[config.mk]
export PLATFORM = asap7
export DESIGN_NAME = relm_fp_pack
export DESIGN_NICKNAME = d
export VERILOG_FILES = /design/src/rtl/relm_fp_pkg.sv /design/src/rtl/relm_fp_round.sv /design/src/rtl/relm_fp_pack.sv
export SDC_FILE = /design/constraint.sdc
export NUM_CORES = 1
export LEC_CHECK = 0
export CAP_MARGIN = 15
export CORE_MARGIN = 1.5
export CORE_UTILIZATION = 64
export CORNER = TC
export DETAILED_ROUTE_END_ITERATION = 6
export DONT_BUFFER_PORTS = 1
export GPL_ROUTABILITY_DRIVEN = 0
export GPL_TIMING_DRIVEN = 1
export PLACE_DENSITY_LB_ADDON = 0.12
export SLEW_MARGIN = 0
export SYNTH_ARGS = -nofsm -noshare
export SYNTH_HDL_FRONTEND = slang
export SYNTH_HIERARCHICAL = 1
export SYNTH_MINIMUM_KEEP_SIZE = 0
export SYNTH_SLANG_ARGS = --single-unit
[constraint.sdc]
# times in ps, capacitances in fF
create_clock -name clk -period 556 [get_ports clk]
set_input_delay 111.2 -clock clk [delete_from_list [all_inputs] [get_ports clk]]
set_output_delay 111.2 -clock clk [all_outputs]
set_load 3 [all_outputs]
[src/rtl/relm_fp_pkg.sv]
// Shared constants and FSM encoding for the custom-FP normalise/round/pack stage.
// The intermediate format is value = (-1)^s * m * 2^(e-EXP_OFS), with m[30] marking a normalised 1.f.
package relm_fp_pkg;

    localparam int COARSE_SH_DEF = 8;
    localparam int EXP_OFS       = 157;
    // With m[30] as the hidden bit, IEEE biased exponent = e + (127 + 30 - EXP_OFS).
    localparam int EXP_ADJ       = 127 + 30 - EXP_OFS;

    localparam logic [7:0]  FP_EXP_INF = 8'hFF;
    localparam logic [22:0] FP_QNAN_M  = 23'h400000;

    typedef enum logic [1:0] {
        ST_IDLE  = 2'd0,
        ST_NORM  = 2'd1,
        ST_ROUND = 2'd2,
        ST_OUT   = 2'd3
    } state_t;

endpackage

[src/rtl/relm_fp_round.sv]
// Combinational round-to-nearest-even plus overflow/underflow packing of a
// normalised {sign, exponent, mantissa} into an IEEE-754 single.
module relm_fp_round
    import relm_fp_pkg::*;
(
    input  logic              sign,
    input  logic signed [9:0] exp,
    input  logic [29:0]       man,
    output logic [31:0]       f
);

    logic              lsb;
    logic              guard;
    logic              sticky;
    logic              up;
    logic [23:0]       sum;
    logic [22:0]       frac;
    logic signed [9:0] exp_r;

    always_comb begin
        lsb    = man[7];
        guard  = man[6];
        sticky = |man[5:0];
        up     = guard & (sticky | lsb);
        sum    = {1'b0, man[29:7]} + 24'(up);
        exp_r  = exp + $signed(10'(EXP_ADJ));
        frac   = sum[22:0];
        // Carry out of the fraction means the mantissa rolled over to 2.0.
        if (sum[23]) begin
            exp_r = exp_r + 10'sd1;
            frac  = '0;
        end
        if (exp_r >= 10'sd255) begin
            f = {sign, FP_EXP_INF, 23'd0};
        end else if (exp_r <= 10'sd0) begin
            f = {sign, 31'd0};
        end else begin
            f = {sign, exp_r[7:0], frac};
        end
    end

endmodule

[src/rtl/relm_fp_pack.sv]
// Multi-cycle normalise/round/pack coprocessor stage: one operand at a time,
// iterative normalisation, RNE rounding, denormal flush, IEEE-754 single out.
module relm_fp_pack
    import relm_fp_pkg::*;
#(
    parameter int COARSE_SH = COARSE_SH_DEF
)
(
    input  logic        clk,
    input  logic        rst_n,
    input  logic        in_valid,
    output logic        in_ready,
    input  logic [31:0] in_m,
    input  logic        in_sign,
    input  logic [7:0]  in_exp,
    input  logic        in_inf,
    input  logic        in_zero,
    output logic        out_valid,
    input  logic        out_ready,
    output logic [31:0] out_f,
    output state_t      dbg_state
);

    // Handshake: a transfer happens on a cycle where valid & ready are both high;
    // in_ready is high only in IDLE, out_valid only in OUT, and out_f is held until taken.
    state_t            state_q, state_d;
    logic [31:0]       m_q, m_d;
    logic              s_q, s_d;
    logic signed [9:0] e_q, e_d;
    logic [31:0]       f_q, f_d;
    logic [31:0]       round_f;
    logic              coarse_zero;

    relm_fp_round u_round (
        .sign (s_q),
        .exp  (e_q),
        .man  (m_q[29:0]),
        .f    (round_f)
    );

    assign coarse_zero = (m_q[30 -: COARSE_SH] == '0);

    always_comb begin
        state_d = state_q;
        m_d     = m_q;
        s_d     = s_q;
        e_d     = e_q;
        f_d     = f_q;
        case (state_q)
            ST_IDLE: begin
                if (in_valid) begin
                    m_d = in_m;
                    s_d = in_sign;
                    e_d = $signed({2'b00, in_exp});
                    if (in_inf && in_zero) begin
                        f_d     = {in_sign, FP_EXP_INF, FP_QNAN_M};
                        state_d = ST_OUT;
                    end else if (in_inf) begin
                        f_d     = {in_sign, FP_EXP_INF, 23'd0};
                        state_d = ST_OUT;
                    end else if (in_zero || (in_m == '0)) begin
                        f_d     = {in_sign, 31'd0};
                        state_d = ST_OUT;
                    end else begin
                        state_d = ST_NORM;
                    end
                end
            end
            ST_NORM: begin
                // Right shift keeps bit 0 as a sticky OR so rounding still sees lost bits.
                if (m_q[31]) begin
                    m_d = {1'b0, m_q[31:2], m_q[1] | m_q[0]};
                    e_d = e_q + 10'sd1;
                end else if (coarse_zero) begin
                    m_d = m_q << COARSE_SH;
                    e_d = e_q - $signed(10'(COARSE_SH));
                end else if (!m_q[30]) begin
                    m_d = m_q << 1;
                    e_d = e_q - 10'sd1;
                end else begin
                    state_d = ST_ROUND;
                end
            end
            ST_ROUND: begin
                f_d     = round_f;
                state_d = ST_OUT;
            end
            ST_OUT: begin
                if (out_ready) begin
                    state_d = ST_IDLE;
                end
            end
            default: state_d = ST_IDLE;
        endcase
    end

    always_ff @(posedge clk or negedge rst_n) begin
        if (!rst_n) begin
            state_q <= ST_IDLE;
            m_q     <= '0;
            s_q     <= 1'b0;
            e_q     <= '0;
            f_q     <= '0;
        end else begin
            state_q <= state_d;
            m_q     <= m_d;
            s_q     <= s_d;
            e_q     <= e_d;
            f_q     <= f_d;
        end
    end

    assign in_ready  = (state_q == ST_IDLE);
    assign out_valid = (state_q == ST_OUT);
    assign out_f     = f_q;
    assign dbg_state = state_q;

endmodule
# Word level (Yosys, flattened, before mapping)
# Cells that the tools add are included.
# totals
register_bits	77
input_bits	47
output_inout_bits	36
word_cells	66
# classes
addsub	4
n_lt_le_gt_ge	2
eq_ne	10
n_mux	28
n_bitwise	3
n_reduce_logical	13
# op_table
operator	count
$mux W32	7
$pmux W32 S2	2
$mux W31	3
$mux W10	5
$logic_not A32 Y1	1
$add A23 B1 Y24	1
$mux W23	1
$pmux W10 S2	1
$mux W2	8
$add A10 B2 Y10 const B	1
$ge A10 B9 Y1 const B	1
$le A10 B1 Y1 const B	1
$sub A10 B2 Y10 const B	1
$sub A10 B5 Y10 const B	1
$logic_not A8 Y1	1
$ne A2 B2 Y1 const B	4
$pmux W2 S4	1
$reduce_and A3 Y1	2
$reduce_or A6 Y1	1
$reduce_and A5 Y1	1
$eq A2 B2 Y1 const B	2
$ne A4 B1 Y1 const B	1
$ne A4 B4 Y1 const B	1
$reduce_and A2 Y1	2
8 further kinds	10

# Logic depth before layout (Yosys ltp)
# Gate-level depths: netlist (run 1).
# depth
depth_word	9
depth_mapped	14
mapped_depth_nobuf	11

# Hierarchy
# Netlist (run 1), hierarchy kept.
# modules_own_cells
mod	instances	cells_per_inst	area_per_inst_um2	seq_area_each_um2
relm_fp_pack	1	564	73.994	29.189
relm_fp_round	1	149	18.881	0.000

# Worst setup path after synthesis (run 1)
# No wires, ideal clock.
# synth_timing
path_type	reg2reg
from	register m_q[7]
to	register f_q[22], in the netlist out_f[22]
setup_ps	27.7
arrival_ps	430.5
required_ps	528.3
slack_ps	97.8
path_stages_with_launch	13
n_path_buf	1
period_less_slack_ps	458.2
cell_sequence	DFFASRHQNx1 > INVx1 > AND5x2 > AND4x2 > AND5x2 > XNOR2x2 > AND5x1 > OR4x1 > BUFx6f > AOI211x1 > AOI21x1 > AND3x1 > AOI22x1
# synth_between
elab_chain_cells	8
elab_cells_between_ends	10
classes_between	add/sub: 1; order compare: 2; mux: 5; bitwise: 2
# synth_rtl
element	line_no	text
from (decl)	relm_fp_pack.sv:27	logic [31:0] m_q, m_d;
from (signal assigned)	relm_fp_pack.sv:106	m_q <= m_d;
$or A1 B1 Y1	relm_fp_round.sv:24	up = guard & (sticky | lsb);
$and A1 B1 Y1	relm_fp_round.sv:24	
$add A23 B1 Y24 (*)	relm_fp_round.sv:25	sum = {1'b0, man[29:7]} + 24'(up);
$mux W10	relm_fp_round.sv:29	if (sum[23]) begin
$le A10 B1 Y1	relm_fp_round.sv:35	end else if (exp_r <= 10'sd0) begin
$mux W31	relm_fp_round.sv:35	
$mux W31 (*)	relm_fp_round.sv:33	if (exp_r >= 10'sd255) begin
via round_f[22]	relm_fp_pack.sv:31	logic [31:0] round_f;
$pmux W32 S2 (*)	relm_fp_pack.sv:49	case (state_q)
to (signal assigned)	relm_fp_pack.sv:103	f_q <= '0;
to (signal assigned)	relm_fp_pack.sv:109	f_q <= f_d;
to (decl)	relm_fp_pack.sv:30	logic [31:0] f_q, f_d;
# Mark *: on every way through the listed nets, which the timed path passes. The rest lies on a longest branch.
# A chain may end at the register's enable or synchronous reset.

# Final worst setup path (run 1)
# layout_timing
from	register m_q[7]
to	register f_q[4], in the netlist out_f[4]
# Same word-level chain as after synthesis.

==> results of run 1 <==
logic make-up (layout without fill, tap and decap cells):
logic type / after synthesis / after routing / synth area share
AND/OR/NAND/NOR: 233 / 233 / 0.255
buffers and inverters: 169 / 138 / 0.112
XOR/XNOR: 36 / 36 / 0.0626
other: 1 / 77 / 0.000471
flip-flops: 77 / 77 / 0.314
AO/OA/AOI/OAI: 197 / 197 / 0.256
path summary, 6_finish.rpt:
check                                 startpoint                    end  slack, ps  cells after the start
max reg2reg                   m_q[7]$_DFFE_PN0P_   out_f[4]$_DFFE_PN0P_         54                     11
min                                        rst_n  out_f[28]$_DFFE_PN0P_         20                      0
min reg2reg                out_f[25]$_DFFE_PN0P_  out_f[25]$_DFFE_PN0P_         56                      1
min in group clk                       in_exp[3]     e_q[3]$_DFFE_PN0P_         46                      2
max in group asynchronous                  rst_n     m_q[3]$_DFFE_PN0P_        502                      0
max                           m_q[7]$_DFFE_PN0P_   out_f[4]$_DFFE_PN0P_         54                     11
cells in the final DEF, fill, tap and decap left out, types with 3 or more instances in the layout:
cell / n
INVx1: 108
DFFASRHQNx1: 77
TIEHIx1: 77
AND3x1: 49
OR3x1: 30
OA211x2: 28
AOI22x1: 28
XNOR2x2: 28
AO32x1: 27
OA21x2: 26
AO21x1: 26
AND4x1: 25
AND2x2: 23
NAND2x1: 23
NOR2x2: 20
OR4x1: 19
OAI21x1: 19
NOR2x1: 14
AO221x1: 14
AOI21x1: 13
BUFx3: 11
AND5x1: 10
BUFx4: 9
OA22x2: 5
XOR2x2: 5
OR5x1: 4
NAND3x1: 3
OR2x2: 3
AND4x2: 3
AO22x1: 3
BUFx8: 3
AND5x2: 3
flip-flops by register name (all words and copies together) (netlist names):
signal	count
s_q	1
dbg_state	2
out_f	32
e_q	10
m_q	32
cell type report:
| type | count | area (um^2) | area share |
|---|---|---|---|
| clock inverters | 2 | 0.160 | 0.00167 |
| repair buffers | 13 | 1.25 | 0.0130 |
| multi-input cells | 466 | 53.3 | 0.553 |
| well taps | 88 | 2.57 | 0.0266 |
| flip-flops and latches | 77 | 29.2 | 0.303 |
| clock buffers | 14 | 1.72 | 0.0179 |
| tie cells | 77 | 3.37 | 0.0350 |
| inverters | 109 | 4.78 | 0.0497 |
power by group through the flow:
stage,clock [mW],sequential [mW],combinational (mW)
floorplan,0,0.349,0.847
global placement,0,0.366,0.854
detailed placement,0,0.369,0.866
CTS,0.116,0.363,0.868
global route,0.122,0.369,0.912
finish,0.117,0.364,0.873
worst register-to-register path, stage delays in order (launching register included):
cell         delay, ps
DFFASRHQNx1         77
INVx1               37
AND5x2              55
AND4x2              58
BUFx3               39
AND3x1              28
AO22x1              24
AND5x1              41
OR4x1               26
BUFx6f              42
NOR2x2              34
AO32x1              35
per-layer routing:
metal / wire length, um / track usage / vias up
M7: 0 / 0 / -
M6: 0 / 0 / 0
M5: 58 / 0.0271 / 0
M4: 324 / 0.0513 / 44
M3: 961 / 0.204 / 608
M2: 713 / 0.251 / 3886
M1: - / - / 2552
per-stage QoR:
| step | std cells | hold slack (ps) | instance area, um^2 | setup WS [ps] | power (mW) |
|---|---|---|---|---|---|
| 2_1_floorplan | 789 | 55.3 | 96.2 | 97.8 | 1.20 |
| 3_3_place_gp | 830 | 57.0 | 94.4 | 70.2 | 1.22 |
| 3_5_place_dp | 830 | 57.4 | 94.4 | 60.3 | 1.23 |
| 4_1_cts | 846 | 18.7 | 96.3 | 57.1 | 1.35 |
| 5_1_grt | 846 | 15.2 | 96.3 | 41.6 | 1.40 |
| 6_report | 846 | 20.3 | 96.3 | 53.6 | 1.35 |
==> results.tsv, run 1 <==
metric	value	unit
status	completed	
relative slew slack	0.221	
CP max FO	22	
Setup-failing EPs final	0	
switching pwr	0.646	mW
pin slew with the least headroom to its limit	249	ps
Synth Cell Area	92.9	um^2
Yosys cell types	46	
CP max stage delay	77	ps
CTS tree	built	
# DRC	0	
Die W	15.0	um
YS warnings	33	
internal power	0.707	mW
CP endpoint kind	flip-flop	
setup bufs post-CTS	0	
hold buffers post-CTS	0	
number of gates given a new drive strength after cts	0	
DR WL/cell	2.43	um
Setup CP Type	flip-flop to flip-flop	
WL final	2060	um
Synth area leaders	DFFASRHQNx1 (31%), INVx1 (5.1%), XNOR2x2 (4.8%), AND3x1 (4.6%), AOI22x1 (4.4%)	
ANT nets after route	0	
Ports	83	
Slew Viols, Final	0	
Final Hold Viols	0	
hold crit path type	primary input to async pin	
Final Skew	3.87	ps
FF+latch count, synth	77	
Starting DRT DRC Count	257	
GRT Total Usage	0.109	
largest area contributor in the netlist	DFFASRHQNx1	
CP Data Required Time	614	ps
hpwl dp	1470	um
CP Launch Type	flip-flop	
layout cell share with drive strength beyond 1	0.239	
synth-to-layout area growth	3.70	%
RSZ-0062 raised after global routing	no	
Root Driver	BUFx4	
Initial DRT Pass Iterations	4	
most instantiated cells after synthesis	INVx1 (108), DFFASRHQNx1 (77), AND3x1 (49)	
Pleak	62.8	nW
Core Area	142	um^2
part of the Yosys area used for sequential elements	0.314	
IR drop worst, VDD	4.63	mV
period utilization	0.904	
global-route wire length before repair	3230	um
post-layout util	0.676	
power share of the clock group	0.086	
Comb pwr share	0.645	
Sw Share	0.477	
Synth Flop Type	DFFASRHQNx1	
fillers	804	
total CTS buffers	9	
# diodes	0	
setup TNS	0	ps
nets@finish	800	
row count	44	
DR vias/cell	8.38	
Initial Utilization	0.652	
Overflow after GRT	0	
asr flop ratio synth	1.00	
clk slew on worst S/H paths	25	ps
top cell type's share of synthesized area	0.314	
via count	7090	
CP top delay family	simple AND/OR/NAND/NOR gates	
number of port buffers	0	
CP arrival	561	ps
Synth Area per Inst	0.130	um^2
worst-skew pair later-pin latency	65	ps
CP bufs+invs	3	
minimum clock period	502	ps
die height	15.0	um
Clock Path Buffers	2	
die area	226	um^2
pwr dens	14000	nW/um^2
vias in the first global route	6220	
largest net degree at the start of global routing	78	
Cells after Synth	713	
top-count cell post-synth	INVx1	
crit path cell chain	INVx1 -> AND5x2 -> AND4x2 -> BUFx3 -> AND3x1 -> AO22x1 -> AND5x1 -> OR4x1 -> BUFx6f -> NOR2x2 -> AO32x1	
htree depth	3	
Flop pwr share	0.269	
Max-cap violations	0	
Fmax	1990	MHz
TritonCTS Sinks	77	
Slowest-stage cell, CP	DFFASRHQNx1	
(Power assumes the default switching activity.)
==> run 2, diff against run 1 <==
--- a/config.mk
+++ b/config.mk
@@ -7,7 +7,7 @@
 export LEC_CHECK = 0
 export CAP_MARGIN = 15
 export CORE_MARGIN = 1.5
-export CORE_UTILIZATION = 64
+export CORE_UTILIZATION = 38
 export CORNER = TC
 export DETAILED_ROUTE_END_ITERATION = 6
 export DONT_BUFFER_PORTS = 1
==> run 2 against run 1 <==
Via count shrank 1.1%. Hold slack lost 3.4 ps. Setup slack gained 5.4 ps. Highest routed layer unchanged. Die area grew 53%. Power shrank 0.16%. Sequential cell count is the same. Wire length grew 11%. Largest power group unchanged.
==> results.tsv, run 2 (synthesis gave the netlist of run 1 again) <==
metric	value	unit	change
status	completed		unchanged
layout cell share with drive strength beyond 1	0.238		was 0.239
# DRC	0		unchanged
CP bufs+invs	3		unchanged
Crit Reg-Reg Startpoint	m_q[9]$_DFFE_PN0P_		was m_q[7]$_DFFE_PN0P_
R2R setup slack	59	ps	was 54 ps
dpl ws	61.8	ps	was 60.3 ps
CP arrival	557	ps	was 561 ps
CTS tree	built		unchanged
CP max stage delay	77	ps	about the same
Starting DRT DRC Count	258		was 257
Core Area	240	um^2	was 142 um^2
row count	57		was 44
Root Driver	BUFx4		unchanged
Final Hold Viols	0		unchanged
Reg-to-Reg End	out_f[9]$_DFFE_PN0P_		was out_f[4]$_DFFE_PN0P_
placed cells	855		was 830
worst-skew pair later-pin latency	66	ps	was 65 ps
commonest non-fill, non-tap cell in the layout	INVx1		unchanged
total power	1.35	mW	about the same
setup bufs post-CTS	0		unchanged
Final Skew	4.77	ps	was 3.87 ps
Final Cell Area	96.9	um^2	was 96.3 um^2
Ports	83		unchanged
vias in the first global route	6282		was 6220
relative slew slack	0.224		was 0.221
worst setup path startpoint	m_q[9]$_DFFE_PN0P_		was m_q[7]$_DFFE_PN0P_
Max-cap violations	0		unchanged
CP top delay family	simple AND/OR/NAND/NOR gates		unchanged
ANT nets after route	0		unchanged
CP endpoint kind	flip-flop		unchanged
# diodes	0		unchanged
crit path cell chain	INVx1 -> AND5x2 -> AND4x2 -> BUFx3 -> AND3x1 -> AO22x1 -> AND5x1 -> OR4x1 -> BUFx6f -> NOR2x2 -> AO32x1		unchanged
most frequent cells in the layout	INVx1 (108), DFFASRHQNx1 (77), TIEHIx1 (77)		unchanged
Overflow after GRT	0		unchanged
WL final	2280	um	was 2060 um
Setup-failing EPs final	0		unchanged
die area	347	um^2	was 226 um^2
fillers	1240		was 804
DR vias/cell	8.05		was 8.38
DR WL/cell	2.62	um	was 2.43 um
largest net degree at the start of global routing	78		unchanged
RSZ-0062 raised after global routing	no		unchanged
global-route wire length before repair	3500	um	was 3230 um
minimum clock period	497	ps	was 502 ps
die height	18.6	um	was 15.0 um
synth-to-layout area growth	4.29	%	was 3.70%
via count	7015		was 7090
final worst slack	59.1	ps	was 53.6 ps
clk slew on worst S/H paths	27	ps	was 25 ps
Slowest-stage cell, CP	DFFASRHQNx1		unchanged
CP max FO	22		unchanged
number of port buffers	0		unchanged
CP Launch Type	flip-flop		unchanged
nets@finish	799		was 800
final cell count without fillers	871		was 846
CP Data Required Time	616	ps	was 614 ps
Post-DP Area	95.1	um^2	was 94.4 um^2
Clock Path Buffers	2		unchanged
pwr dens	13900	nW/um^2	was 14000 nW/um^2
setup TNS	0	ps	unchanged
period utilization	0.894		was 0.904
htree depth	3		unchanged
hpwl dp	1660	um	was 1470 um
Pleak	62.5	nW	was 62.8 nW
post-layout util	0.403		was 0.676
Die W	18.6	um	was 15.0 um
hold buffers post-CTS	0		unchanged
GRT Total Usage	0.0784		was 0.109
Worst Reg-to-Reg Cells	11		unchanged
Setup CP Type	flip-flop to flip-flop		unchanged
Fmax	2010	MHz	was 1990 MHz
Initial DRT Pass Iterations	4		unchanged
Initial Utilization	0.387		was 0.652
total CTS buffers	9		unchanged
TritonCTS Sinks	77		unchanged
Slew Viols, Final	0		unchanged
hold crit path type	primary input to async pin		unchanged
Min Hold Slack	17.0	ps	was 20.3 ps
pin slew with the least headroom to its limit	248	ps	was 249 ps
number of gates given a new drive strength after cts	0		unchanged
IR drop worst, VDD	5.71	mV	was 4.63 mV
[run 2: per-layer routing]
| metal | routed length [um] | GRT usage |
|---|---|---|
| M4 | 264 | 0.0288 |
| M3 | 1010 | 0.141 |
| M5 | 79 | 0.0221 |
| M6 | 0 | 0 |
| M2 | 929 | 0.194 |
| M7 | 0 | 0 |
[run 2: worst reg2reg max path, delay by kind of cell, from the launching register on]
family,cells,stage delay [ps]
DFF,1,77
AOI/OAI and AO/OA,2,57
buffers and inverters,3,114
and+or+nand+nor,6,244
[run 2: power by group]
part           internal, mW  total [mW]  switching [mW]
clock network        0.0495       0.114          0.0642
registers             0.288       0.360          0.0720
logic                 0.361       0.877           0.517
[run 2: area by class of cell]
type	count	area [um^2]	area share
tie	77	3.37	0.0348
timing repair buffer	12	1.17	0.0120
tap	114	3.32	0.0343
multi-input combinational	466	53.3	0.550
inverter	109	4.78	0.0494
clock buffer	12	1.40	0.0145
sequential	77	29.2	0.301
clock inverter	4	0.350	0.00361
[run 2: worst max path at each step]
stage                                 end  slack [ps]  cells past startpoint
floorplan           out_f[22]$_DFFE_PN0P_          98                     12
global placement     out_f[1]$_DFFE_PN0P_          69                     10
detailed placement   out_f[9]$_DFFE_PN0P_          62                     10
CTS                  out_f[0]$_DFFE_PN0P_          62                     11
global route         out_f[9]$_DFFE_PN0P_          46                     11
finish               out_f[9]$_DFFE_PN0P_          59                     11
==> run 3, diff against run 2 <==
--- a/config.mk
+++ b/config.mk
@@ -6,6 +6,7 @@
 export NUM_CORES = 1
 export LEC_CHECK = 0
 export CAP_MARGIN = 15
+export CORE_ASPECT_RATIO = 1.5
 export CORE_MARGIN = 1.5
 export CORE_UTILIZATION = 38
 export CORNER = TC
==> run 3 against run 2 <==
Maximum frequency down 4.6%. Setup slack got worse by 24 ps. First-iteration DRC count decreased by 1.9%. Non-clock buffer count grew 12. Register-to-register slack got worse by 24 ps. Die area rose by 0.55%. Power grew 2.2%. Critical endpoint is now out_f[1]$_DFFE_PN0P_. Largest cell class unchanged.
==> results.tsv, run 3 (synthesis gave the netlist of run 1 again) <==
metric	value	unit	change
Setup CP Type	flip-flop to flip-flop		unchanged
pwr dens	14000	nW/um^2	was 13900 nW/um^2
storage element area	29.2	um^2	unchanged
setup bufs post-CTS	0		unchanged
crit path cell chain	INVx1 -> AND5x2 -> AND4x2 -> AND5x2 -> XNOR2x2 -> AND5x1 -> OR4x1 -> BUFx6f -> NOR2x1 -> AO32x1		was INVx1 -> AND5x2 -> AND4x2 -> BUFx3 -> AND3x1 -> AO22x1 -> AND5x1 -> OR4x1 -> BUFx6f -> NOR2x2 -> AO32x1
number of port buffers	0		unchanged
row count	70		was 57
IR drop worst, VDD	2.77	mV	was 5.71 mV
total power	1.38	mW	was 1.35 mW
CP max FO	17		was 22
hpwl dp	1710	um	was 1660 um
Fmax	1920	MHz	was 2010 MHz
CP max stage delay	76	ps	was 77 ps
GR Util M2	0.167		was 0.194
hold crit path type	primary input to async pin		unchanged
# DRC	0		unchanged
Final Hold Viols	0		unchanged
Root Driver	BUFx4		unchanged
Die W	15.8	um	was 18.6 um
Sw Share	0.475		was 0.483
Initial Utilization	0.386		was 0.387
RSZ-0062 raised after global routing	no		unchanged
commonest non-fill, non-tap cell in the layout	INVx1		unchanged
ANT nets after route	0		unchanged
Final Cell Area	98.9	um^2	was 96.9 um^2
GRT Total Usage	0.0796		was 0.0784
die area	349	um^2	was 347 um^2
Overflow after GRT	0		unchanged
Core Area	241	um^2	was 240 um^2
DR vias/cell	7.64		was 8.05
Slew Viols, Final	0		unchanged
Setup-failing EPs final	0		unchanged
Starting DRT DRC Count	253		was 258
Ports	83		unchanged
# diodes	0		unchanged
most frequent cells in the layout	INVx1 (108), DFFASRHQNx1 (77), TIEHIx1 (77)		unchanged
worst setup path startpoint	m_q[7]$_DFFE_PN0P_		was m_q[9]$_DFFE_PN0P_
DR WL/cell	2.55	um	was 2.62 um
busiest grt layer	M2		unchanged
Reg-to-Reg End	out_f[1]$_DFFE_PN0P_		was out_f[9]$_DFFE_PN0P_
minimum clock period	521	ps	was 497 ps
CP Launch Type	flip-flop		unchanged
post-layout util	0.411		was 0.403
Critical Path End	out_f[1]$_DFFE_PN0P_		was out_f[9]$_DFFE_PN0P_
Flop pwr share	0.263		was 0.266
CP bufs+invs	2		was 3
CTS tree	built		unchanged
Final Skew	5.43	ps	was 4.77 ps
Max-cap violations	0		unchanged
htree depth	3		unchanged
layout cell share with drive strength beyond 1	0.250		was 0.238
setup TNS	0	ps	unchanged
total CTS buffers	9		unchanged
global-route wire length before repair	3530	um	was 3500 um
pin slew with the least headroom to its limit	256	ps	was 248 ps
Post-DP Area	96.9	um^2	was 95.1 um^2
TritonCTS Sinks	77		unchanged
Crit Reg-Reg Startpoint	m_q[7]$_DFFE_PN0P_		was m_q[9]$_DFFE_PN0P_
M4 capacity usage during global routing	0.0361		was 0.0288
number of gates given a new drive strength after cts	0		unchanged
status	completed		unchanged
clk slew on worst S/H paths	26	ps	was 27 ps
Slowest-stage cell, CP	DFFASRHQNx1		unchanged
worst-skew pair later-pin latency	68	ps	was 66 ps
power share of the clock group	0.090		was 0.084
Clock Path Buffers	2		unchanged
Worst Reg-to-Reg Cells	10		was 11
dpl ws	37.8	ps	was 61.8 ps
CP arrival	569	ps	was 557 ps
vias in the first global route	6319		was 6282
Crit. path cell count	10		was 11
Comb pwr share	0.647		was 0.649
crit-path most repeated cell	AND5x2		
final worst slack	35.1	ps	was 59.1 ps
CP top delay family	simple AND/OR/NAND/NOR gates		unchanged
WL final	2320	um	was 2280 um
CP endpoint kind	flip-flop		unchanged
switching pwr	0.656	mW	was 0.653 mW
nets@finish	811		was 799
synth-to-layout area growth	6.48	%	was 4.29%
R2R setup slack	35	ps	was 59 ps
grt M3 use	0.165		was 0.141
via count	6947		was 7015
CP Data Required Time	604	ps	was 616 ps
relative slew slack	0.199		was 0.224
Initial DRT Pass Iterations	4		unchanged
internal power	0.724	mW	was 0.698 mW
hold buffers post-CTS	0		unchanged
fillers	1283		was 1240
area occupied by multi-input gates	53.3	um^2	unchanged
Pleak	64.3	nW	was 62.5 nW
largest net degree at the start of global routing	78		unchanged
period utilization	0.937		was 0.894
die height	22.1	um	was 18.6 um
run 3: cell types whose count changed in the layout (fill, tap and decap cells not counted), sizes merged:
cell  previous run  this run
BUF             24        37
INV            113       112
run 3: stage by stage:
step                instances  hold slack, ps
floorplan                 789            55.3
global placement          893            57.2
detailed placement        893            57.4
CTS                       909            15.8
global route              909            11.8
finish                    909            17.6
run 3: power groups by stage:
stage                     combinational [mW]  clock [mW]  sequential (mW)
final                                  0.893       0.124            0.364
after global routing                   0.938       0.130            0.370
after CTS                              0.897       0.125            0.364
after detailed placement               0.896           0            0.370
after global placement                 0.889           0            0.369
after floorplan                        0.847           0            0.349
run 3: cell type report:
cell class	instances	share of cell area
flip-flops and latches	77	0.295
clock buffers	13	0.0172
repair buffers	24	0.0224
multi-input cells	466	0.539
tie cells	77	0.0341
inverters	109	0.0484
clock inverters	3	0.00280
well taps	140	0.0413
run 3: layer usage:
| layer | up-vias | wire [um] | part of all wire |
|---|---|---|---|
| M7 | - | 0 | 0 |
| M5 | 0 | 56 | 0.024 |
| M6 | 0 | 0 | 0 |
| M4 | 52 | 241 | 0.10 |
| M2 | 3963 | 849 | 0.37 |
| M1 | 2573 | - | - |
| M3 | 359 | 1170 | 0.50 |
run 3: worst min-delay path by stage:
stage | startpoint | end | slack [ps] | cells past startpoint
3_3_place_gp | out_f[25]$_DFFE_PN0P_ | out_f[25]$_DFFE_PN0P_ | 57 | 1
6_report | rst_n | out_f[11]$_DFFE_PN0P_ | 18 | 0
2_1_floorplan | out_f[22]$_DFFE_PN0P_ | out_f[22]$_DFFE_PN0P_ | 55 | 1
3_5_place_dp | out_f[25]$_DFFE_PN0P_ | out_f[25]$_DFFE_PN0P_ | 57 | 1
5_1_grt | rst_n | out_f[12]$_DFFE_PN0P_ | 12 | 0
4_1_cts | rst_n | out_f[10]$_DFFE_PN0P_ | 16 | 0
run 3: worst reg2reg max path, delay by kind of cell (launching register included):
family          cells  stage delay (ps)
simple gates        6              279
buf+inv             2               85
flops               1               76
xor+xnor            1               37
compound gates      1               25
